==> src/rtl/event_header_sequencer_pkg.sv <==
// Shared constants for the event header sequencer: header word addresses,
// FSM encoding and the packed trigger-snapshot width.
package event_header_sequencer_pkg;

  localparam logic [5:0] A_TRIG   = 6'h00;
  localparam logic [5:0] A_COUNT  = 6'h01;
  localparam logic [5:0] A_CLK_LO = 6'h02;
  localparam logic [5:0] A_CLK_HI = 6'h03;
  localparam logic [5:0] A_PPS    = 6'h04;
  localparam logic [5:0] A_PAT0   = 6'h06;
  localparam logic [5:0] A_ID_LO  = 6'h10;
  localparam logic [5:0] A_ID_HI  = 6'h11;
  localparam logic [5:0] A_BUF    = 6'h14;
  localparam logic [5:0] A_STATUS = 6'h15;

  typedef enum logic [2:0] {
    S_IDLE, S_WAIT_IDLE, S_CMD_ISSUE, S_CMD_WAIT, S_CMD_GAP, S_STORE, S_ERROR
  } state_t;

  // snapshot = {clock32, pps16, pattern, status, source4, buffer}
  function automatic int snap_width(input int nbuf, input int pattern_words);
    return $clog2(nbuf) + 4 + nbuf + 16 * pattern_words + 16 + 32;
  endfunction

endpackage

==> src/rtl/hdr_snapshot_fifo.sv <==
// First-word-fall-through snapshot FIFO with level output and synchronous flush.
// A push into a full FIFO is dropped unless a pop happens in the same cycle.
module hdr_snapshot_fifo #(
  parameter int W     = 8,
  parameter int DEPTH = 4,
  parameter int LW    = $clog2(DEPTH) + 1
) (
  input  logic          clk_i,
  input  logic          rst_n_i,
  input  logic          flush_i,
  input  logic          push_i,
  input  logic          pop_i,
  input  logic [W-1:0]  din_i,
  output logic [W-1:0]  dout_o,
  output logic [LW-1:0] level_o,
  output logic          full_o,
  output logic          empty_o
);
  localparam int AW = $clog2(DEPTH);

  logic [W-1:0]  mem [DEPTH];
  logic [AW-1:0] wp, rp;
  logic [LW-1:0] lvl;
  logic          do_push, do_pop;

  assign full_o  = (lvl == LW'(DEPTH));
  assign empty_o = (lvl == '0);
  assign do_pop  = pop_i && !empty_o;
  assign do_push = push_i && (!full_o || do_pop);
  assign dout_o  = mem[rp];
  assign level_o = lvl;

  always_ff @(posedge clk_i or negedge rst_n_i) begin
    if (!rst_n_i) begin
      wp  <= '0;
      rp  <= '0;
      lvl <= '0;
    end else if (flush_i) begin
      wp  <= '0;
      rp  <= '0;
      lvl <= '0;
    end else begin
      if (do_push) wp <= wp + 1'b1;
      if (do_pop)  rp <= rp + 1'b1;
      lvl <= lvl + LW'(do_push) - LW'(do_pop);
    end
  end

  always_ff @(posedge clk_i) begin
    if (do_push && !flush_i) mem[wp] <= din_i;
  end

endmodule

==> src/rtl/event_header_sequencer.sv <==
// Queues trigger snapshots, issues the repeated digitize command for each one,
// then streams the event header into the per-buffer event RAM.
module event_header_sequencer
  import event_header_sequencer_pkg::*;
#(
  parameter int NBUF          = 4,
  parameter int PATTERN_WORDS = 2,
  parameter int QDEPTH        = 4,
  parameter int CMD_REPEAT    = 2,
  parameter int CMD_GAP       = 2,
  parameter int CMD_TIMEOUT   = 1023,
  parameter int EPOCH_BITS    = 12,
  localparam int BUF_BITS     = $clog2(NBUF),
  localparam int QLW          = $clog2(QDEPTH) + 1
) (
  input  logic                       clk_i,
  input  logic                       rst_n_i,
  input  logic                       digitize_i,
  input  logic [BUF_BITS-1:0]        digitize_buffer_i,
  input  logic [3:0]                 digitize_source_i,
  input  logic [NBUF-1:0]            buffer_status_i,
  input  logic [16*PATTERN_WORDS-1:0] pattern_i,
  input  logic [15:0]                pps_time_i,
  input  logic [31:0]                clock_time_i,
  input  logic [EPOCH_BITS-1:0]      epoch_i,
  input  logic                       evid_reset_i,
  input  logic                       err_clear_i,
  output logic                       cmd_start_o,
  output logic [31:0]                cmd_event_id_o,
  output logic [BUF_BITS-1:0]        cmd_buffer_o,
  input  logic                       cmd_busy_i,
  input  logic                       cmd_done_i,
  output logic [BUF_BITS+5:0]        event_addr_o,
  output logic [15:0]                event_dat_o,
  output logic                       event_wr_o,
  output logic                       event_done_o,
  output logic [31:0]                next_id_o,
  output logic [15:0]                event_count_o,
  output logic [QLW-1:0]             queue_level_o,
  output logic                       overflow_o,
  output logic                       event_error_o
);
  localparam int SW     = snap_width(NBUF, PATTERN_WORDS);
  localparam int NWORDS = 9 + PATTERN_WORDS;
  localparam int WI_W   = $clog2(NWORDS);
  localparam int TW     = $clog2(CMD_TIMEOUT + 1);
  localparam int LOW_W  = 32 - EPOCH_BITS;
  localparam logic [TW-1:0]   T_LAST   = TW'(CMD_TIMEOUT - 2);
  localparam logic [3:0]      GAP_LAST = 4'(CMD_GAP == 0 ? 0 : CMD_GAP - 1);
  localparam logic [1:0]      REP_LAST = 2'(CMD_REPEAT - 1);
  localparam logic [WI_W-1:0] W_LAST   = WI_W'(NWORDS - 1);

  state_t state, state_d;
  logic [1:0]      rep;
  logic [3:0]      gcnt;
  logic [TW-1:0]   tcnt;
  logic [WI_W-1:0] widx;
  logic [31:0]     next_id;
  logic [15:0]     event_count;
  logic            ovf_q;

  logic [SW-1:0]   snap_in, snap;
  logic            q_full, q_empty, pop, push_req, last_word, more;
  logic [5:0]      w_addr;
  logic [15:0]     w_dat;

  logic [BUF_BITS-1:0]        s_buf;
  logic [3:0]                 s_src;
  logic [NBUF-1:0]            s_status;
  logic [16*PATTERN_WORDS-1:0] s_pat;
  logic [15:0]                s_pps;
  logic [31:0]                s_clk;

  assign snap_in = {clock_time_i, pps_time_i, pattern_i, buffer_status_i,
                    digitize_source_i, digitize_buffer_i};
  assign {s_clk, s_pps, s_pat, s_status, s_src, s_buf} = snap;

  // Triggers are ignored outright while in ERROR, so they never count as drops.
  assign push_req = digitize_i && (state != S_ERROR);

  hdr_snapshot_fifo #(.W(SW), .DEPTH(QDEPTH), .LW(QLW)) u_fifo (
    .clk_i   (clk_i),
    .rst_n_i (rst_n_i),
    .flush_i (state == S_ERROR && err_clear_i),
    .push_i  (push_req),
    .pop_i   (pop),
    .din_i   (snap_in),
    .dout_o  (snap),
    .level_o (queue_level_o),
    .full_o  (q_full),
    .empty_o (q_empty)
  );

  assign last_word = (widx == W_LAST);
  assign more      = (rep != REP_LAST);

  always_comb begin
    state_d = state;
    pop     = 1'b0;
    unique case (state)
      S_IDLE:      if (!q_empty) state_d = S_WAIT_IDLE;
      S_WAIT_IDLE: if (!cmd_busy_i) state_d = S_CMD_ISSUE;
      S_CMD_ISSUE: state_d = S_CMD_WAIT;
      S_CMD_WAIT: begin
        if (cmd_done_i) begin
          if (!more)             state_d = S_STORE;
          else if (CMD_GAP == 0) state_d = S_CMD_ISSUE;
          else                   state_d = S_CMD_GAP;
        end else if (tcnt == T_LAST) begin
          state_d = S_ERROR;
        end
      end
      S_CMD_GAP:   if (gcnt == GAP_LAST) state_d = S_CMD_ISSUE;
      S_STORE: begin
        if (last_word) begin
          state_d = S_IDLE;
          pop     = 1'b1;
        end
      end
      S_ERROR:     if (err_clear_i) state_d = S_IDLE;
      default:     state_d = S_IDLE;
    endcase
  end

  always_ff @(posedge clk_i or negedge rst_n_i) begin
    if (!rst_n_i) begin
      state       <= S_IDLE;
      rep         <= '0;
      gcnt        <= '0;
      tcnt        <= '0;
      widx        <= '0;
      next_id     <= '0;
      event_count <= '0;
      ovf_q       <= 1'b0;
    end else begin
      state <= state_d;
      ovf_q <= push_req && q_full && !pop;
      unique case (state)
        S_IDLE: begin
          rep  <= '0;
          widx <= '0;
        end
        S_CMD_ISSUE: begin
          tcnt <= '0;
          if (rep == '0) event_count <= event_count + 16'd1;
        end
        S_CMD_WAIT: begin
          tcnt <= tcnt + 1'b1;
          gcnt <= '0;
          if (cmd_done_i && more && CMD_GAP == 0) rep <= rep + 2'd1;
        end
        S_CMD_GAP: begin
          gcnt <= gcnt + 4'd1;
          if (gcnt == GAP_LAST) rep <= rep + 2'd1;
        end
        S_STORE: widx <= widx + 1'b1;
        default: ;
      endcase
      // A reload requested in the done cycle wins over the increment.
      if (evid_reset_i)
        next_id <= {epoch_i, LOW_W'(0)};
      else if (state == S_STORE && last_word)
        next_id <= {epoch_i, next_id[LOW_W-1:0] + 1'b1};
    end
  end

  always_comb begin
    int w, pc, held;
    w  = int'(widx);
    pc = 0;
    for (int i = 0; i < NBUF; i++) pc = pc + int'(s_status[i]);
    held   = pc - int'(s_status[s_buf]);
    w_addr = A_BUF;
    w_dat  = 16'(s_buf);
    if (w == 0) begin
      w_addr = A_ID_LO;  w_dat = next_id[15:0];
    end else if (w == 1) begin
      w_addr = A_ID_HI;  w_dat = next_id[31:16];
    end else if (w == 2) begin
      w_addr = A_STATUS; w_dat = 16'(s_status);
    end else if (w == 3) begin
      w_addr = A_COUNT;  w_dat = event_count;
    end else if (w < 4 + PATTERN_WORDS) begin
      w_addr = A_PAT0 + 6'(w - 4);
      w_dat  = s_pat[(w-4)*16 +: 16];
    end else if (w == 4 + PATTERN_WORDS) begin
      w_addr = A_PPS;    w_dat = s_pps;
    end else if (w == 5 + PATTERN_WORDS) begin
      w_addr = A_CLK_LO; w_dat = s_clk[15:0];
    end else if (w == 6 + PATTERN_WORDS) begin
      w_addr = A_CLK_HI; w_dat = s_clk[31:16];
    end else if (w == 7 + PATTERN_WORDS) begin
      w_addr = A_TRIG;   w_dat = {4'h0, 4'(held), 4'(s_buf), s_src};
    end
  end

  assign cmd_start_o    = (state == S_CMD_ISSUE);
  assign cmd_buffer_o   = (state inside {S_CMD_ISSUE, S_CMD_WAIT, S_CMD_GAP})
                          ? s_buf + BUF_BITS'(rep) : '0;
  assign cmd_event_id_o = next_id;
  assign event_wr_o     = (state == S_STORE);
  assign event_addr_o   = event_wr_o ? {s_buf, w_addr} : '0;
  assign event_dat_o    = event_wr_o ? w_dat : '0;
  assign event_done_o   = event_wr_o && last_word;
  assign next_id_o      = next_id;
  assign event_count_o  = event_count;
  assign overflow_o     = ovf_q;
  assign event_error_o  = (state == S_ERROR);

endmodule

==> config.mk <==
export PLATFORM = ihp-sg13g2
export DESIGN_NAME = event_header_sequencer
export DESIGN_NICKNAME = d
export VERILOG_FILES = /design/src/rtl/event_header_sequencer_pkg.sv /design/src/rtl/hdr_snapshot_fifo.sv /design/src/rtl/event_header_sequencer.sv
export SDC_FILE = /design/constraint.sdc
export NUM_CORES = 1
export LEC_CHECK = 0
export ABC_AREA = 1
export BUFFER_PORTS_ARGS = -buffer_cell sg13g2_buf_4
export CAP_MARGIN = 25
export CORE_ASPECT_RATIO = 1.75
export CORE_MARGIN = 22
export CORE_UTILIZATION = 59
export DETAILED_ROUTE_END_ITERATION = 10
export PLACE_DENSITY = 0.91
export SLEW_MARGIN = 20
export SYNTH_ARGS = -nofsm -noshare
export SYNTH_HDL_FRONTEND = slang
export SYNTH_HIERARCHICAL = 1
export SYNTH_SLANG_ARGS = --single-unit
==> constraint.sdc <==
create_clock -name clk_i -period 2.1 [get_ports clk_i]
set_input_delay 0.105 -clock clk_i [delete_from_list [all_inputs] [get_ports clk_i]]
set_output_delay 0.105 -clock clk_i [all_outputs]
set_load 0.05 [all_outputs]
==> ihp-sg13g2_excerpts/config.mk <==
# From ihp-sg13g2/config.mk (excerpt)
# A value set with ?= is a default, which the design's own settings replace.
export DONT_USE_CELLS += \
sg13g2_lgcp_1 \
sg13g2_sighold \
sg13g2_slgcp_1 \
sg13g2_dfrbp_2
export CORE_MARGIN ?= 17.5
export PLACE_DENSITY ?= 0.65
export MIN_ROUTING_LAYER    ?= Metal2
export MAX_ROUTING_LAYER    ?= Metal5
==> ihp-sg13g2_excerpts/tech.lef <==
# From ihp-sg13g2/lef/sg13g2_tech.lef (excerpt)
LAYER Metal1
  TYPE ROUTING ;
  DIRECTION HORIZONTAL ;
  PITCH 0.42 ;
  WIDTH 0.16 ;
END Metal1
LAYER Metal2
  TYPE ROUTING ;
  DIRECTION VERTICAL ;
  PITCH 0.48 ;
  WIDTH 0.20 ;
END Metal2
LAYER Metal3
  TYPE ROUTING ;
  DIRECTION HORIZONTAL ;
  PITCH 0.42 ;
  WIDTH 0.20 ;
END Metal3
LAYER Metal4
  TYPE ROUTING ;
  DIRECTION VERTICAL ;
  PITCH 0.48 ;
  WIDTH 0.20 ;
END Metal4
LAYER Metal5
  TYPE ROUTING ;
  DIRECTION HORIZONTAL ;
  PITCH 0.42 ;
  WIDTH 0.20 ;
END Metal5
# From ihp-sg13g2/lef/sg13g2_stdcell.lef (excerpt)
SITE CoreSite
  CLASS CORE ;
  SIZE 0.48 BY 3.78 ;
END CoreSite
==> ihp-sg13g2_excerpts/setRC.tcl <==
# From ihp-sg13g2/setRC.tcl (excerpt)
# Resistance in kohm and capacitance in pF, per um of wire. Final timing uses extracted values instead.
set_layer_rc -layer Metal2 -resistance 2.53519E-03 -capacitance 1.69121E-04
set_layer_rc -layer Metal3 -resistance 1.54329E-03 -capacitance 1.82832E-04
set_layer_rc -layer Metal4 -resistance 6.31424E-04 -capacitance 1.66454E-04
set_layer_rc -layer Metal5 -resistance 6.84051E-04 -capacitance 8.57431E-05
set_wire_rc -signal -resistance 2.07259E-03 -capacitance 1.73072E-04
set_wire_rc -clock -resistance 2.48603E-03 -capacitance 1.44812E-04
==> ihp-sg13g2_excerpts/cells.lib <==
/* Excerpt of the cell library that the flow read, with its values unchanged. Cells: for some kinds
   of gate, the type with the most total area after synthesis of run 1. It also covers part of the
   worst setup path after synthesis of run 1. Delay tables are given for some arcs of that path. Of
   an arc's conditions, only those that set its delay on the path are kept. Other cells, attributes
   and tables are omitted. */
/* ihp-sg13g2/lib/sg13g2_stdcell_typ_1p20V_25C.lib */
library (sg13g2_stdcell_typ_1p20V_25C) {
  delay_model : table_lookup;
  capacitive_load_unit (1,pf);
  leakage_power_unit : "1pW";
  time_unit : "1ns";
  voltage_unit : "1V";
  nom_temperature : 25;
  nom_voltage : 1.2;
  operating_conditions (sg13g2_stdcell_typ_1p20V_25C) {
    process : 1;
    temperature : 25;
    voltage : 1.2;
  }
  lu_table_template (TIMING_DELAY_7x7ds1) {
    variable_1 : input_net_transition;
    variable_2 : total_output_net_capacitance;
  }
  cell (sg13g2_a21oi_1) {
    area : 9.072;
    cell_leakage_power : 114.477;
    pin (Y) {
      direction : "output";
      function : "!((A1*A2)+B1)";
    }
    pin (A1) {
      direction : "input";
      capacitance : 0.00301392;
    }
    pin (A2) {
      direction : "input";
      capacitance : 0.00304949;
    }
    pin (B1) {
      direction : "input";
      capacitance : 0.00287829;
    }
  }
  cell (sg13g2_dfrbpq_1) {
    area : 48.9888;
    cell_leakage_power : 510.516;
    pin (Q) {
      direction : "output";
      function : "IQ";
    }
    pin (CLK) {
      direction : "input";
      capacitance : 0.00276968;
    }
    pin (D) {
      direction : "input";
      capacitance : 0.00141962;
    }
    pin (RESET_B) {
      direction : "input";
      capacitance : 0.00508666;
    }
    ff (IQ,IQN) {
      clear : "RESET_B'";
      clocked_on : "CLK";
      next_state : "D";
    }
  }
  cell (sg13g2_nand2_1) {
    area : 7.2576;
    cell_leakage_power : 81.2456;
    pin (Y) {
      direction : "output";
      function : "!(A*B)";
    }
    pin (A) {
      direction : "input";
      capacitance : 0.00288593;
    }
    pin (B) {
      direction : "input";
      capacitance : 0.00297812;
    }
  }
  cell (sg13g2_nor2_1) {
    area : 7.2576;
    cell_leakage_power : 82.9235;
    pin (Y) {
      direction : "output";
      function : "!(A+B)";
    }
    pin (A) {
      direction : "input";
      capacitance : 0.00304068;
    }
    pin (B) {
      direction : "input";
      capacitance : 0.00291906;
    }
  }
  cell (sg13g2_o21ai_1) {
    area : 9.072;
    cell_leakage_power : 126.64;
    pin (Y) {
      direction : "output";
      function : "!((A1+A2)*B1)";
      timing () {
        related_pin : "B1";
        timing_sense : negative_unate;
        timing_type : combinational;
        when : "(!A1 * A2)";
        cell_rise (TIMING_DELAY_7x7ds1) {
          index_1 ("0.0186, 0.0966, 0.174, 0.3294, 0.6408, 1.263, 2.5074");
          index_2 ("0.001, 0.0234, 0.039, 0.0648, 0.108, 0.18, 0.3");
          values ( \
            "0.0262113, 0.103863, 0.156151, 0.242507, 0.386914, 0.627693, 1.0289", \
            "0.049992, 0.147256, 0.200681, 0.287231, 0.43188, 0.672791, 1.0747", \
            "0.0625123, 0.18345, 0.241251, 0.329751, 0.474512, 0.715363, 1.11694", \
            "0.0802571, 0.241576, 0.311932, 0.411152, 0.56194, 0.803997, 1.20556", \
            "0.103777, 0.328262, 0.421662, 0.547293, 0.722422, 0.979961, 1.38616", \
            "0.13537, 0.446501, 0.576663, 0.744918, 0.972709, 1.28196, 1.72688", \
            "0.176977, 0.604649, 0.788552, 1.02673, 1.33513, 1.7471, 2.29607" \
          );
        }
      }
    }
    pin (A1) {
      direction : "input";
      capacitance : 0.00337155;
    }
    pin (A2) {
      direction : "input";
      capacitance : 0.0033406;
    }
    pin (B1) {
      direction : "input";
      capacitance : 0.00320963;
    }
  }
  cell (sg13g2_xnor2_1) {
    area : 14.5152;
    pin (Y) {
      direction : "output";
      function : "!(A^B)";
      timing () {
        related_pin : "B";
        timing_sense : positive_unate;
        timing_type : combinational;
        when : "A";
        cell_rise (TIMING_DELAY_7x7ds1) {
          index_1 ("0.0186, 0.0966, 0.174, 0.3294, 0.6408, 1.263, 2.5074");
          index_2 ("0.001, 0.0234, 0.039, 0.0648, 0.108, 0.18, 0.3");
          values ( \
            "0.0680719, 0.134896, 0.177704, 0.248856, 0.36832, 0.567506, 0.899342", \
            "0.100331, 0.168662, 0.211868, 0.283028, 0.402285, 0.601294, 0.933372", \
            "0.121679, 0.190904, 0.234317, 0.305513, 0.424818, 0.623668, 0.955764", \
            "0.151833, 0.223555, 0.266759, 0.337825, 0.457747, 0.656362, 0.988317", \
            "0.193827, 0.272249, 0.315637, 0.386263, 0.505466, 0.704191, 1.03646", \
            "0.248798, 0.339586, 0.384086, 0.45566, 0.573466, 0.77121, 1.1025", \
            "0.320612, 0.432492, 0.480335, 0.552726, 0.672576, 0.87284, 1.20327" \
          );
        }
      }
      timing () {
        related_pin : "B";
        timing_sense : non_unate;
        timing_type : combinational;
        cell_rise (TIMING_DELAY_7x7ds1) {
          index_1 ("0.0186, 0.0966, 0.174, 0.3294, 0.6408, 1.263, 2.5074");
          index_2 ("0.001, 0.0234, 0.039, 0.0648, 0.108, 0.18, 0.3");
          values ( \
            "0.04714, 0.18021, 0.270233, 0.418857, 0.667403, 1.08137, 1.77114", \
            "0.0754391, 0.216223, 0.306536, 0.455278, 0.70431, 1.11826, 1.80917", \
            "0.0931871, 0.250497, 0.341779, 0.490536, 0.739384, 1.15429, 1.84316", \
            "0.117208, 0.310498, 0.410206, 0.56315, 0.812356, 1.22616, 1.91621", \
            "0.149833, 0.402467, 0.524303, 0.697577, 0.959387, 1.37655, 2.06584", \
            "0.191337, 0.52849, 0.685582, 0.903255, 1.20989, 1.66133, 2.36013", \
            "0.243792, 0.692733, 0.905899, 1.19166, 1.58563, 2.13011, 2.91259" \
          );
        }
      }
    }
    pin (A) {
      direction : "input";
      capacitance : 0.00562179;
    }
    pin (B) {
      direction : "input";
      capacitance : 0.00508831;
    }
  }
}
Cells and area after synthesis of run 1, for the excerpt's cell types:

Cells by type
* dfrbpq_1: count 439, total area 21506.1 µm²
* nand2_1: count 520, total area 3774.0 µm²
* a21oi_1: count 321, total area 2912.1 µm²
* o21ai_1: count 310, total area 2812.3 µm²
* nor2_1: count 153, total area 1110.4 µm²
* xnor2_1: count 18, total area 261.3 µm²
* types not in the excerpt (30): count 681, total area 7300.6 µm²
* total: count 2442, total area 39676.8 µm²

Slew, load and delay along the worst setup path after synthesis of run 1:

No wires, ideal clock.

* path type: reg-to-output
* clock arrival at the launching flip-flop: 0.0000 ns

Arcs
* dfrbpq_1: timing arc CLK -> Q, edge in and out rise -> rise, input transition 0.0000 ns, fanout 2, load capacitance 0.0052 pF, arc delay 0.1596 ns
* buf_1: timing arc A -> X, edge in and out rise -> rise, input transition 0.0333 ns, fanout 10, load capacitance 0.0233 pF, arc delay 0.1214 ns
* buf_2: timing arc A -> X, edge in and out rise -> rise, input transition 0.1033 ns, fanout 10, load capacitance 0.0237 pF, arc delay 0.1310 ns
* buf_1: timing arc A -> X, edge in and out rise -> rise, input transition 0.0615 ns, fanout 10, load capacitance 0.0299 pF, arc delay 0.1520 ns
* a21oi_1: timing arc A1 -> Y, edge in and out rise -> fall, input transition 0.1299 ns, fanout 1, load capacitance 0.0030 pF, arc delay 0.0866 ns
* a22oi_1: timing arc B2 -> Y, edge in and out fall -> rise, input transition 0.0573 ns, fanout 5, load capacitance 0.0157 pF, arc delay 0.1519 ns
* inv_1: timing arc A -> Y, edge in and out rise -> fall, input transition 0.1704 ns, fanout 5, load capacitance 0.0152 pF, arc delay 0.1136 ns
* nand2_1: timing arc A -> Y, edge in and out fall -> rise, input transition 0.0814 ns, fanout 1, load capacitance 0.0032 pF, arc delay 0.0474 ns
* a22oi_1: timing arc A2 -> Y, edge in and out rise -> fall, input transition 0.0362 ns, fanout 2, load capacitance 0.0079 pF, arc delay 0.0850 ns
* xnor2_1: timing arc B -> Y, edge in and out fall -> rise, input transition 0.0870 ns, fanout 2, load capacitance 0.0081 pF, arc delay 0.1163 ns
* xnor2_1: timing arc B -> Y, edge in and out rise -> rise, input transition 0.1095 ns, fanout 2, load capacitance 0.0081 pF, arc delay 0.1256 ns
* xnor2_1: timing arc B -> Y, edge in and out rise -> rise, input transition 0.1082 ns, fanout 2, load capacitance 0.0052 pF, arc delay 0.1164 ns
* nand2_1: timing arc A -> Y, edge in and out rise -> fall, input transition 0.0862 ns, fanout 2, load capacitance 0.0060 pF, arc delay 0.0746 ns
* o21ai_1: timing arc B1 -> Y, edge in and out fall -> rise, input transition 0.0577 ns, fanout 1, load capacitance 0.0030 pF, arc delay 0.0459 ns
* a21oi_1: timing arc A1 -> Y, edge in and out rise -> fall, input transition 0.0736 ns, fanout 1, load capacitance 0.0030 pF, arc delay 0.0695 ns
* a21oi_1: timing arc A1 -> Y, edge in and out fall -> rise, input transition 0.0480 ns, fanout 1, load capacitance 0.0500 pF, arc delay 0.3447 ns

* arrival time: 1.9413 ns
* data required time: 1.9950 ns
* slack: 0.0537 ns

==> results of run 1 <==
worst max path at each step:
stage,startpoint,end,slack (ns)
after CTS,u_fifo/rp[0]$_DFFE_PN0P_,event_dat_o[9],-0.05
after global placement,u_fifo/rp[1]$_DFFE_PN0P_,event_dat_o[9],0.1
after floorplan,u_fifo/rp[0]$_DFFE_PN0P_,event_dat_o[9],0.05
final,u_fifo/rp[0]$_DFFE_PN0P_,event_dat_o[9],-0.39
after global routing,u_fifo/rp[0]$_DFFE_PN0P_,event_dat_o[9],-0.47
after detailed placement,widx[0]$_DFFE_PN0P_,u_fifo/mem[2][39]$_DFFE_PP_,-0.01
registers in the layout (all words and copies together), names as in the netlist:
name and count:
widx 4, overflow_o 1, rep 2, u_fifo/level_o 3, u_fifo/mem 360, u_fifo/rp 2, state 3, cmd_event_id_o 32
event_count_o 16, u_fifo/wp 2, gcnt 4, tcnt 10
critical path: stages, from the launching register on:
cell	delay (ns)
sg13g2_dfrbpq_2	0.22
sg13g2_buf_8	0.11
sg13g2_buf_1	0.11
sg13g2_a21oi_1	0.10
sg13g2_a22oi_1	0.17
sg13g2_a21oi_1	0.07
sg13g2_a22oi_1	0.15
sg13g2_xnor2_1	0.18
sg13g2_xnor2_1	0.22
sg13g2_xnor2_1	0.21
sg13g2_nand2_1	0.11
sg13g2_o21ai_1	0.08
sg13g2_a21oi_2	0.11
sg13g2_a21oi_2	0.13
sg13g2_buf_8	0.13
cell usage in the layout (no fill, tap or decap), drive strengths merged:
cell type    instances
dlygate4sd3         12
xnor2               18
and2                 7
mux2                15
buf                620
nand4                7
a22oi              110
nand2b               5
nand3b               3
tielo                2
a21o                 6
a221oi              21
o21ai              310
a21oi              332
inv                183
nor3                39
dfrbpq             439
nand2              535
nor2b               19
tiehi              360
xor2                 4
nand3               13
nor2               172
nor4                 5
and3                 4
routing by layer:
| layer | share of wire | up-vias |
|---|---|---|
| Metal1 | - | 9769 |
| Metal2 | 0.46 | 10248 |
| Metal3 | 0.37 | 2135 |
| Metal4 | 0.16 | 95 |
| Metal5 | 0.0038 | - |
timing repair:
| action | in CTS | in global routing |
|---|---|---|
| pin swaps | 24 | 42 |
| endpoints found under the setup margin | 19 | 96 |
| setup buffers | 25 | 25 |
| resized for setup | 91 | 66 |
| hold buffers | 12 | 0 |
| endpoints found under the hold margin | 15 | 0 |
power breakdown:
| part | total [mW] | internal [mW] | switching [mW] |
|---|---|---|---|
| sequential | 17.6 | 16.0 | 1.56 |
| combinational | 9.02 | 3.17 | 5.85 |
| clock | 6.97 | 4.50 | 2.47 |
| total | 33.6 | 23.7 | 9.88 |
cell families after synthesis:
family                 count (synthesis)  share of synthesized area
AND/OR/NAND/NOR                      809                      0.158
AO/OA/AOI/OAI                        779                      0.188
flip-flops                           439                      0.542
buffers and inverters                376                     0.0968
XOR/XNOR                              22                    0.00805
multiplexers                          15                    0.00686
other                                  2                   0.000366
per-stage QoR:
stage / util / power [mW]
global route: 0.740 / 34.7
detailed placement: 0.676 / 25.3
CTS: 0.732 / 32.7
finish: 0.740 / 33.6
floorplan: - / 22.7
global placement: 0.676 / 24.7
cell type report:
class,instances,area [µm²]
flip-flops and latches,439,21500
fillers,2529,17400
multi-input cells,1625,14600
repair buffers,567,6570
clock buffers,65,2950
tie cells,362,2630
inverters,182,1030
clock inverters,1,5.44
==> impl_results.rst, run 1 <==
.. list-table::
   :header-rows: 1

   * - Metric
     - Value
   * - Result of the run
     - complete, but fails checks
   * - Violations in the final reports
     - negative setup slack
   * - Final hold slack
     - 0.0445 ns
   * - Final critical-path setup slack
     - -0.385 ns
   * - Min-delay src
     - pattern_i[10]
   * - Worst path arrival time
     - around 2.4 ns
   * - Leakage
     - 1530 nW
   * - Endpoint, Worst Hold
     - u_fifo/mem[2][20]$_DFFE_PP_
   * - Final Slew Violations
     - 0
   * - Number of nets still failing antenna checks after routing
     - 0
   * - Fraction of post-synthesis cell area in the top cell type by area
     - 0.542
   * - Number of antenna violations at the first check in global routing
     - 0
   * - Flop and latch count out of synthesis
     - approximately 440
   * - Clock buffer depth
     - 3
   * - Non-Filler Cell Area, Final
     - around 50000 µm²
   * - Synthesized cell area
     - roughly 40000 µm²
   * - Synthesized area per cell
     - 16.2 µm²
   * - Cell depth of the worst min-delay path
     - 3
   * - Synth Instances
     - ~2400
   * - Top Ports
     - 223
   * - Cell type contributing the most total cell area after synthesis
     - sg13g2_dfrbpq_1
   * - Wire length on Metal4
     - between 15000 and 20000 µm
   * - Number of global-route vias before repair
     - around 20000
   * - ANT cells
     - 0
   * - R2R setup slack
     - 0.06 ns
   * - Row Count
     - 90
   * - WL/cell
     - about 34 µm
   * - Relative area change from synthesis to final layout
     - 24.2%
   * - Nature of the critical path startpoint
     - register
   * - Number of nets in the final layout
     - 3350
   * - Power density over the cells
     - 681 nW/µm²
   * - First drt pass iteration count
     - 5
   * - Worst reg2reg path endpoint
     - u_fifo/mem[2][39]$_DFFE_PP_
   * - Length in cells of the worst reg-to-reg path
     - 15
   * - Seq/Total Area, Yosys
     - 0.542
   * - Metal4 track utilization from global routing
     - 0.0376
   * - Transition time at the pin with the least slew margin
     - about 0.35 ns
   * - Non-Filler Instances
     - between 3000 and 4000
   * - Unique masters post-synth
     - 36
   * - Ys Warns
     - 4
   * - Horiz. Die Dim
     - 240 µm
   * - Peak Freq
     - 402 MHz
   * - Leading cell types by total area after synthesis
     - sg13g2_dfrbpq_1 (54%), sg13g2_nand2_1 (9.5%), sg13g2_a21oi_1 (7.3%), sg13g2_o21ai_1 (7.1%), sg13g2_a22oi_1 (3.0%)
   * - Overall overflow remaining after global route
     - 0
   * - Global-route wire length before repair
     - 157000 µm
   * - Top-count cell post-synth
     - sg13g2_nand2_1
   * - Final Hold Fails
     - 0
   * - Beginning of the worst register-to-register path
     - widx[2]$_DFFE_PN0P_
   * - Minimum clock period
     - 2.49 ns
   * - Number of max-fanout violations in the final report
     - 0
   * - Most used flip-flop cell after synthesis
     - sg13g2_dfrbpq_1
   * - Metal2 track demand over resource in global routing
     - 0.392
   * - Area of the core
     - 66600 µm²
   * - Cell count after placement
     - approximately 3100
   * - Fin crit share
     - 1.18
   * - Unrepaired setup endpoints after global routing
     - yes
   * - Starting utilization of the core area
     - 0.596
   * - Final TNS setup
     - -0.839 ns
   * - List of most frequent post-synthesis cells
     - sg13g2_nand2_1 (520), sg13g2_dfrbpq_1 (439), sg13g2_a21oi_1 (321), sg13g2_o21ai_1 (310), sg13g2_inv_1 (176)
   * - Standard cell area after detailed placement
     - 45000 µm²
   * - Worst setup path category
     - reg -> out
   * - Metal3 Routed Length
     - 40600 µm
   * - CTS tree
     - built
   * - Relative slew margins
     - 0.860
   * - Peak supply drop
     - 15100 µV
   * - CTS H-Tree Depth
     - 3
   * - Metal2 layer wirelength in the final routing
     - just over 50000 µm
   * - Clk pin slew, worst setup/hold paths
     - ~0.030 ns
   * - Root Driver
     - sg13g2_buf_16
   * - Initial detailed-routing violation count
     - 2399
   * - Worst slack at placement
     - -0.00982 ns
   * - Layer with the highest usage after global routing
     - Metal2
   * - Post-route DRC
     - 0
   * - Overall die area
     - 92900 µm²
   * - CTS Sinks
     - 439
   * - Overall via count from detail_route
     - about 22000
   * - Port Buffer Count
     - 220
   * - DPL Wire Length
     - 77400 µm
   * - Maximum capacitance violations
     - 0
   * - Required @ worst endpoint
     - 2.00 ns
   * - Final weighted congestion in routability-driven placement
     - 0.606
   * - Worst Clk Skew
     - 0.00931 ns
   * - Well-Tap Cells
     - 0
   * - Number of buffers created by CTS
     - 64
   * - Metal3 GRT Util
     - 0.191
   * - Setup-failing EPs final
     - 6
   * - Total Routing Usage GR
     - 0.148
   * - Routed wire length
     - 110000 µm
   * - Clock network latency to the later pin of the worst-skew pair
     - 0.29 ns
   * - Worst-path fanout max
     - 8
   * - Share of post-route cells with drive strength above 1
     - 0.158
   * - Hold WC Path Type
     - in -> reg
   * - Detail-routed via count per cell
     - approximately 6.9
   * - Chip Height
     - 387 µm
   * - Crit end category
     - output port
   * - Largest net degree at the start of global routing
     - 9
(Power assumes the default switching activity.)
==> run 2: changes to the inputs <==
--- a/config.mk
+++ b/config.mk
@@ -13,6 +13,7 @@
 export CORE_UTILIZATION = 59
 export DETAILED_ROUTE_END_ITERATION = 10
 export PLACE_DENSITY = 0.91
+export REMOVE_ABC_BUFFERS = 1
 export SLEW_MARGIN = 20
 export SYNTH_ARGS = -nofsm -noshare
 export SYNTH_HDL_FRONTEND = slang
==> run 2 against run 1 <==
Effect of this change: the run still ends with negative setup slack unresolved; design area decreased by 0.91%; setup slack improved by 0.18 ns; largest cell class unchanged; highest routed layer unchanged; maximum frequency increased by 7.7%; final cell count decreased by 0.93%; critical endpoint is now event_dat_o[8]; first-iteration DRC count decreased by 5.3%; wire length decreased by 6.4%; sequential share of layout area increased by 0.38 points; sequential power about the same; power decreased by 2.6%; die area unchanged; flip-flop and latch count unchanged.
==> impl_results.rst, run 2 (synthesis gave the netlist of run 1 again) <==
.. list-table::
   :header-rows: 1

   * - Metric
     - Value
   * - Result of the run
     - complete, but fails checks (unchanged)
   * - Violations in the final reports
     - negative setup slack (unchanged)
   * - Non-Filler Cell Area, Final
     - 48800 µm² (was 49300 µm²)
   * - Peak Freq
     - 433 MHz (was 402 MHz)
   * - Final hold slack
     - 0.0500 ns (was 0.0445 ns)
   * - Cell count after placement
     - 3108 (was 3117)
   * - Peak supply drop
     - 16200 µV (was 15100 µV)
   * - Final TNS setup
     - -0.432 ns (was -0.839 ns)
   * - Leakage
     - 1540 nW (was 1530 nW)
   * - Number of max-fanout violations in the final report
     - 0 (unchanged)
   * - Number of buffers created by CTS
     - 64 (unchanged)
   * - Total Routing Usage GR
     - 0.140 (was 0.148)
   * - Chip Height
     - 387 µm (unchanged)
   * - Final Slew Violations
     - 0 (unchanged)
   * - Worst Clk Skew
     - 0.0141 ns (was 0.00931 ns)
   * - Well-Tap Cells
     - 0 (unchanged)
   * - Worst setup path category
     - reg -> out (unchanged)
   * - Overall die area
     - 92900 µm² (unchanged)
   * - CTS tree
     - built (unchanged)
   * - First drt pass iteration count
     - 5 (unchanged)
   * - ANT cells
     - 0 (unchanged)
   * - Number of flip-flops under the largest register name
     - 360 (unchanged)
   * - Routed wire length
     - 103000 µm (was 110000 µm)
   * - Top Ports
     - 223 (unchanged)
   * - Row Count
     - 90 (unchanged)
   * - Number of global-route vias before repair
     - 20077 (was 20338)
   * - Crit end category
     - output port (unchanged)
   * - Unrepaired setup endpoints after global routing
     - yes (unchanged)
   * - DPL Wire Length
     - 73600 µm (was 77400 µm)
   * - Initial detailed-routing violation count
     - 2272 (was 2399)
   * - Non-Filler Instances
     - 3211 (was 3241)
   * - Relative slew margins
     - 0.860 (about the same)
   * - Layout Utilization
     - 0.733 (was 0.740)
   * - Detail-routed via count per cell
     - 6.71 (was 6.86)
   * - Maximum capacitance violations
     - 0 (unchanged)
   * - Share of post-route cells with drive strength above 1
     - 0.155 (was 0.158)
   * - Starting utilization of the core area
     - 0.596 (unchanged)
   * - Transition time at the pin with the least slew margin
     - 0.351 ns (about the same)
   * - Clock network latency to the later pin of the worst-skew pair
     - 0.29 ns (about the same)
   * - Standard cell area after detailed placement
     - 45000 µm² (about the same)
   * - Worst slack at placement
     - 0.0225 ns (was -0.00982 ns)
   * - Overall Power
     - 32.7 mW (was 33.6 mW)
   * - Overall via count from detail_route
     - 21539 (was 22247)
   * - Combined area of the multi-input logic cells
     - 14500 µm² (was 14600 µm²)
   * - Horiz. Die Dim
     - 240 µm (unchanged)
   * - Final weighted congestion in routability-driven placement
     - 0.611 (was 0.606)
   * - Number of antenna violations at the first check in global routing
     - 0 (unchanged)
   * - Root Driver
     - sg13g2_buf_16 (unchanged)
   * - Final Hold Fails
     - 0 (unchanged)
   * - Nature of the critical path startpoint
     - register (unchanged)
   * - Fin crit share
     - 1.10 (was 1.18)
   * - Required @ worst endpoint
     - 2.00 ns (about the same)
   * - Clk pin slew, worst setup/hold paths
     - 0.03 ns (about the same)
   * - Hold WC Path Type
     - in -> reg (unchanged)
   * - Relative area change from synthesis to final layout
     - 23.0% (was 24.2%)
   * - Minimum clock period
     - 2.31 ns (was 2.49 ns)
   * - Number of nets in the final layout
     - 3320 (was 3350)
   * - Clock buffer depth
     - 3 (unchanged)
   * - Area of the core
     - 66600 µm² (unchanged)
   * - Number of nets still failing antenna checks after routing
     - 0 (unchanged)
   * - Port Buffer Count
     - 220 (unchanged)
   * - Overall overflow remaining after global route
     - 0 (unchanged)
   * - Worst-path fanout max
     - 8 (unchanged)
   * - Setup-failing EPs final
     - 4 (was 6)
   * - CTS Sinks
     - 439 (unchanged)
   * - Commonest cells after routing, fill and taps aside
     - sg13g2_nand2_1 (516), sg13g2_dfrbpq_1 (437), sg13g2_tiehi (360) (was sg13g2_nand2_1 (513), sg13g2_dfrbpq_1 (433), sg13g2_tiehi (360))
   * - Worst path arrival time
     - 2.20 ns (was 2.38 ns)
   * - Post-route DRC
     - 0 (unchanged)
   * - WL/cell
     - 32.0 µm (was 33.9 µm)
   * - Most frequent standard cell in the layout excluding fill and tap cells
     - sg13g2_nand2_1 (unchanged)
   * - Sequential cell area
     - 21500 µm² (about the same)
   * - Largest net degree at the start of global routing
     - 9 (unchanged)
   * - Largest reg by FF count
     - u_fifo/mem (unchanged)
   * - Power density over the cells
     - 670 nW/µm² (was 681 nW/µm²)
   * - Global-route wire length before repair
     - 151000 µm (was 157000 µm)
   * - Fill count
     - 2582 (was 2529)
   * - Final critical-path setup slack
     - -0.208 ns (was -0.385 ns)
   * - CTS H-Tree Depth
     - 3 (unchanged)
==> run 2: changes by cell type in the layout (fill, tap and decap cells not counted), sizes merged <==
cell / delta
dlygate4sd3: +2
buf: -32
==> run 2: final timing paths <==
| check | startpoint | cells past startpoint | slack (ns) | endpoint |
|---|---|---|---|---|
| setup / recovery | u_fifo/rp[0]$_DFFE_PN0P_ | 14 | -0.21 | event_dat_o[8] |
| hold / removal | pattern_i[12] | 3 | 0.05 | u_fifo/mem[3][22]$_DFFE_PP_ |
| setup reg to reg | widx[2]$_DFFE_PN0P_ | 13 | 0.09 | u_fifo/mem[2][70]$_DFFE_PP_ |
| hold reg to reg | u_fifo/mem[3][20]$_DFFE_PP_ | 2 | 0.29 | u_fifo/mem[3][20]$_DFFE_PP_ |
| max in group asynchronous | rst_n_i | 5 | 1.03 | cmd_event_id_o[30]$_DFFE_PN0P_ |
| min in group asynchronous | rst_n_i | 2 | 0.39 | event_count_o[1]$_DFFE_PN0P_ |
==> run 2: metal layers <==
layer,wire [µm],share of wire,vias to the layer above,global-route usage
Metal5,219,0.0021,-,0
Metal4,13500,0.13,46,0.0218
Metal3,40000,0.39,1786,0.192
Metal2,49200,0.48,10007,0.371
Metal1,-,-,9700,-
==> run 2: final cells by class <==
class,count,area share
Clock buffer,65,0.0604
Clock inverter,1,0.000111
Inverter,182,0.0214
Multi-Input combinational cell,1625,0.297
Sequential cell,439,0.441
Tie cell,362,0.0538
Timing Repair Buffer,537,0.127
==> run 2: critical path, cell delays in order, from the launching register on <==
cell,delay [ns]
sg13g2_dfrbpq_2,0.22
sg13g2_buf_8,0.11
sg13g2_buf_8,0.08
sg13g2_a21oi_2,0.05
sg13g2_a22oi_1,0.16
sg13g2_nand2_1,0.10
sg13g2_o21ai_1,0.07
sg13g2_a22oi_1,0.15
sg13g2_xnor2_1,0.19
sg13g2_xnor2_1,0.15
sg13g2_xnor2_1,0.13
sg13g2_nand2b_1,0.10
sg13g2_nand3_1,0.15
sg13g2_a21oi_2,0.13
sg13g2_buf_8,0.12
==> run 2: power by group <==
group	switching [mW]	total (mW)	internal, mW
sequential	1.43	17.4	16.0
clock	2.44	6.94	4.50
combinational	5.29	8.31	3.03
total	9.15	32.7	23.5
==> run 2: what timing repair did <==
action	CTS	global route
pin swaps	10	26
hold buffers	13	1
gates resized for setup	70	69
endpoints found under the hold margin	14	2
setup endpoints to repair	17	54
setup buffers	13	11
==> run 3: changes to the inputs <==
==> constraint.sdc (replaced) <==
create_clock -name clk_i -period 2.1 [get_ports clk_i]
set_input_delay 0.105 -clock clk_i [delete_from_list [all_inputs] [get_ports clk_i]]
set_output_delay 0.105 -clock clk_i [all_outputs]
set_load 0.01 [all_outputs]
==> run 3 against run 2 <==
Effect of this change: the flow still finishes with violations (negative setup slack); register-to-register slack worse by 0.21 ns; via count grew 8.6%; wire length up 16%; highest routed layer unchanged.
==> impl_results.rst, run 3 (synthesis gave the netlist of run 1 again) <==
.. list-table::
   :header-rows: 1

   * - Metric
     - Value
   * - Result of the run
     - complete, but fails checks (unchanged)
   * - Violations in the final reports
     - negative setup slack (unchanged)
   * - Metal2 layer wirelength in the final routing
     - 51100 µm (was 49200 µm)
   * - Largest net degree at the start of global routing
     - 9 (unchanged)
   * - Clk pin slew, worst setup/hold paths
     - 0.03 ns (about the same)
   * - Routed wire length
     - 119000 µm (was 103000 µm)
   * - Non-Filler Cell Area, Final
     - 49500 µm² (was 48800 µm²)
   * - Relative slew margins
     - 0.832 (was 0.860)
   * - Total Routing Usage GR
     - 0.149 (was 0.140)
   * - Port Buffer Count
     - 220 (unchanged)
   * - Transition time at the pin with the least slew margin
     - 0.420 ns (was 0.351 ns)
   * - Non-Filler Instances
     - 3270 (was 3211)
   * - Top Ports
     - 223 (unchanged)
   * - Wire length on Metal4
     - 22800 µm (was 13500 µm)
   * - Area of the core
     - 66600 µm² (unchanged)
   * - Layout Utilization
     - 0.743 (was 0.733)
   * - Maximum capacitance violations
     - 0 (unchanged)
   * - Unrepaired setup endpoints after global routing
     - yes (unchanged)
   * - Clock network latency to the later pin of the worst-skew pair
     - 0.30 ns (was 0.29 ns)
   * - Worst Clk Skew
     - 0.0146 ns (was 0.0141 ns)
   * - Nature of the critical path startpoint
     - register (unchanged)
   * - Global-route wire length before repair
     - 158000 µm (was 151000 µm)
   * - Metal3 Routed Length
     - 44800 µm (was 40000 µm)
   * - Final TNS setup
     - -1.47 ns (was -0.432 ns)
   * - Peak supply drop
     - 20500 µV (was 16200 µV)
   * - Overall overflow remaining after global route
     - 0 (unchanged)
   * - Cell breakdown of the critical path
     - inv_4, buf_1, a21oi_1, a22oi_1, nand2_1, o21ai_1, a22oi_1, xnor2_1, xnor2_1, buf_2, xnor2_1, nand2_1, o21ai_1, a21oi_2, a21oi_2, buf_8 (was buf_8, buf_8, a21oi_2, a22oi_1, nand2_1, o21ai_1, a22oi_1, xnor2_1, xnor2_1, xnor2_1, nand2b_1, nand3_1, a21oi_2, buf_8)
   * - Critical Path Max Stage Delay
     - 0.23 ns (was 0.22 ns)
   * - Final critical-path setup slack
     - -0.444 ns (was -0.208 ns)
   * - Horiz. Die Dim
     - 240 µm (unchanged)
   * - Fin crit share
     - 1.21 (was 1.10)
   * - Number of max-fanout violations in the final report
     - 0 (unchanged)
   * - Final Slew Violations
     - 0 (unchanged)
   * - Worst slack at placement
     - -0.00507 ns (was 0.0225 ns)
   * - Setup-failing EPs final
     - 16 (was 4)
   * - Final hold slack
     - 0.0374 ns (was 0.0500 ns)
   * - Bufs and invs on worst path
     - 4 (was 3)
   * - Largest reg by FF count
     - u_fifo/mem (unchanged)
   * - Row Count
     - 90 (unchanged)
   * - Clock buffer depth
     - 3 (unchanged)
   * - Overall die area
     - 92900 µm² (unchanged)
   * - Crit end category
     - output port (unchanged)
   * - Standard cell area after detailed placement
     - 45000 µm² (about the same)
   * - Top Layer Used
     - Metal5 (unchanged)
   * - Post-route DRC
     - 0 (unchanged)
   * - Initial detailed-routing violation count
     - 3210 (was 2272)
   * - Number of flip-flops under the largest register name
     - 360 (unchanged)
   * - Cell repeated most along the worst path
     - sg13g2_xnor2_1
   * - Hold WC Path Type
     - in -> reg (unchanged)
   * - Number of buffers created by CTS
     - 64 (unchanged)
   * - Most frequent standard cell in the layout excluding fill and tap cells
     - sg13g2_nand2_1 (unchanged)
   * - CP top delay family
     - compound AO/OA/AOI/OAI gates (unchanged)
   * - Commonest cells after routing, fill and taps aside
     - sg13g2_nand2_1 (517), sg13g2_dfrbpq_1 (437), sg13g2_tiehi (360) (was sg13g2_nand2_1 (516), sg13g2_dfrbpq_1 (437), sg13g2_tiehi (360))
   * - Cell count after placement
     - 3112 (was 3108)
   * - DPL Wire Length
     - 73400 µm (was 73600 µm)
   * - Worst setup path category
     - reg -> out (unchanged)
   * - First drt pass iteration count
     - 5 (unchanged)
   * - Root Driver
     - sg13g2_buf_16 (unchanged)
   * - Worst-path fanout max
     - 7 (was 8)
   * - Relative area change from synthesis to final layout
     - 24.8% (was 23.0%)
   * - Starting utilization of the core area
     - 0.596 (unchanged)
   * - Number of antenna violations at the first check in global routing
     - 0 (unchanged)
   * - Overall via count from detail_route
     - 23381 (was 21539)
   * - Peak Freq
     - 393 MHz (was 433 MHz)
   * - Number of nets still failing antenna checks after routing
     - 0 (unchanged)
   * - Chip Height
     - 387 µm (unchanged)
   * - ANT cells
     - 0 (unchanged)
   * - Number of nets in the final layout
     - 3379 (was 3320)
   * - Overall Power
     - 33.6 mW (was 32.7 mW)
   * - Share of post-route cells with drive strength above 1
     - 0.156 (was 0.155)
   * - Detail-routed via count per cell
     - 7.15 (was 6.71)
   * - Well-Tap Cells
     - 0 (unchanged)
   * - Leakage
     - 1530 nW (was 1540 nW)
   * - Number of global-route vias before repair
     - 20771 (was 20077)
   * - Worst path arrival time
     - 2.44 ns (was 2.20 ns)
   * - CTS tree
     - built (unchanged)
   * - Power density over the cells
     - 680 nW/µm² (was 670 nW/µm²)
   * - Final Hold Fails
     - 0 (unchanged)
   * - Minimum clock period
     - 2.54 ns (was 2.31 ns)
   * - Required @ worst endpoint
     - 2.00 ns (about the same)
   * - CTS Sinks
     - 439 (unchanged)
   * - Final weighted congestion in routability-driven placement
     - 0.607 (was 0.611)
   * - Crit path max-delay cell type
     - sg13g2_dfrbpq_2 (unchanged)
   * - WL/cell
     - 36.5 µm (was 32.0 µm)
   * - CTS H-Tree Depth
     - 3 (unchanged)
-- run 3: cell count changes in the layout (fill, tap and decap cells not counted), moves of 4 or more --
cell	change
sg13g2_buf_8	+10
sg13g2_buf_1	+56
sg13g2_a21oi_2	+4
sg13g2_a21oi_1	-4
sg13g2_buf_4	+5
sg13g2_buf_2	-13
-- run 3: layout make-up --
class                   instances  area [µm²]
clock buffers                  65        2950
clock inverters                 1        5.44
fillers                      2456       17100
inverters                     182        1050
multi-input cells            1625       14500
flip-flops and latches        439       21500
tie cells                     362        2630
repair buffers                596        6830
-- run 3: timing repair --
action / in CTS / in global routing
setup buffers: 38 / 43
gates resized for setup: 62 / 108
pin swaps: 18 / 45
gates cloned: 0 / 0
hold endpoints to repair: 16 / 0
setup endpoints to repair: 16 / 117
hold buffers: 14 / 0
-- run 3: routing by layer --
metal	vias up	global-route usage
Metal5	-	0.000743
Metal4	124	0.0388
Metal3	2717	0.199
Metal2	10715	0.382
Metal1	9825	-
-- run 3: path summary, 6_finish.rpt --
| check | cells past startpoint | endpoint | startpoint | slack, ns |
|---|---|---|---|---|
| worst min-delay path | 3 | u_fifo/mem[2][36]$_DFFE_PP_ | pattern_i[26] | 0.04 |
| min in group asynchronous | 2 | cmd_event_id_o[0]$_DFFE_PN0P_ | rst_n_i | 0.42 |
| worst min register to register | 2 | u_fifo/mem[0][2]$_DFFE_PP_ | u_fifo/mem[0][2]$_DFFE_PP_ | 0.29 |
| worst max register to register | 22 | event_count_o[1]$_DFFE_PN0P_ | state[1]$_DFFE_PN0P_ | -0.12 |
| worst max-delay path | 16 | event_dat_o[9] | u_fifo/rp[1]$_DFFE_PN0P_ | -0.44 |
| max in group asynchronous | 4 | cmd_event_id_o[16]$_DFFE_PN0P_ | rst_n_i | 0.96 |
-- run 3: where the power goes --
group	internal, mW	switching [mW]
combinational	3.24	5.69
clock	4.50	2.56
sequential	16.0	1.63
-- run 3: worst reg2reg max path, stage delays in order, from the launching register on --
cell and delay [ns]:
sg13g2_dfrbpq_1 0.21, sg13g2_inv_4 0.05, sg13g2_nor2_2 0.09, sg13g2_nand2_2 0.09
sg13g2_nor3_2 0.18, sg13g2_buf_1 0.12, sg13g2_buf_1 0.09, sg13g2_buf_1 0.08
sg13g2_buf_1 0.07, sg13g2_buf_1 0.07, sg13g2_buf_1 0.08, sg13g2_buf_1 0.09
sg13g2_buf_1 0.09, sg13g2_buf_1 0.07, sg13g2_buf_1 0.07, sg13g2_buf_1 0.06
sg13g2_buf_1 0.06, sg13g2_buf_1 0.07, sg13g2_buf_1 0.07, sg13g2_buf_1 0.07
sg13g2_buf_1 0.09, sg13g2_a21oi_1 0.09, sg13g2_nor2_1 0.11
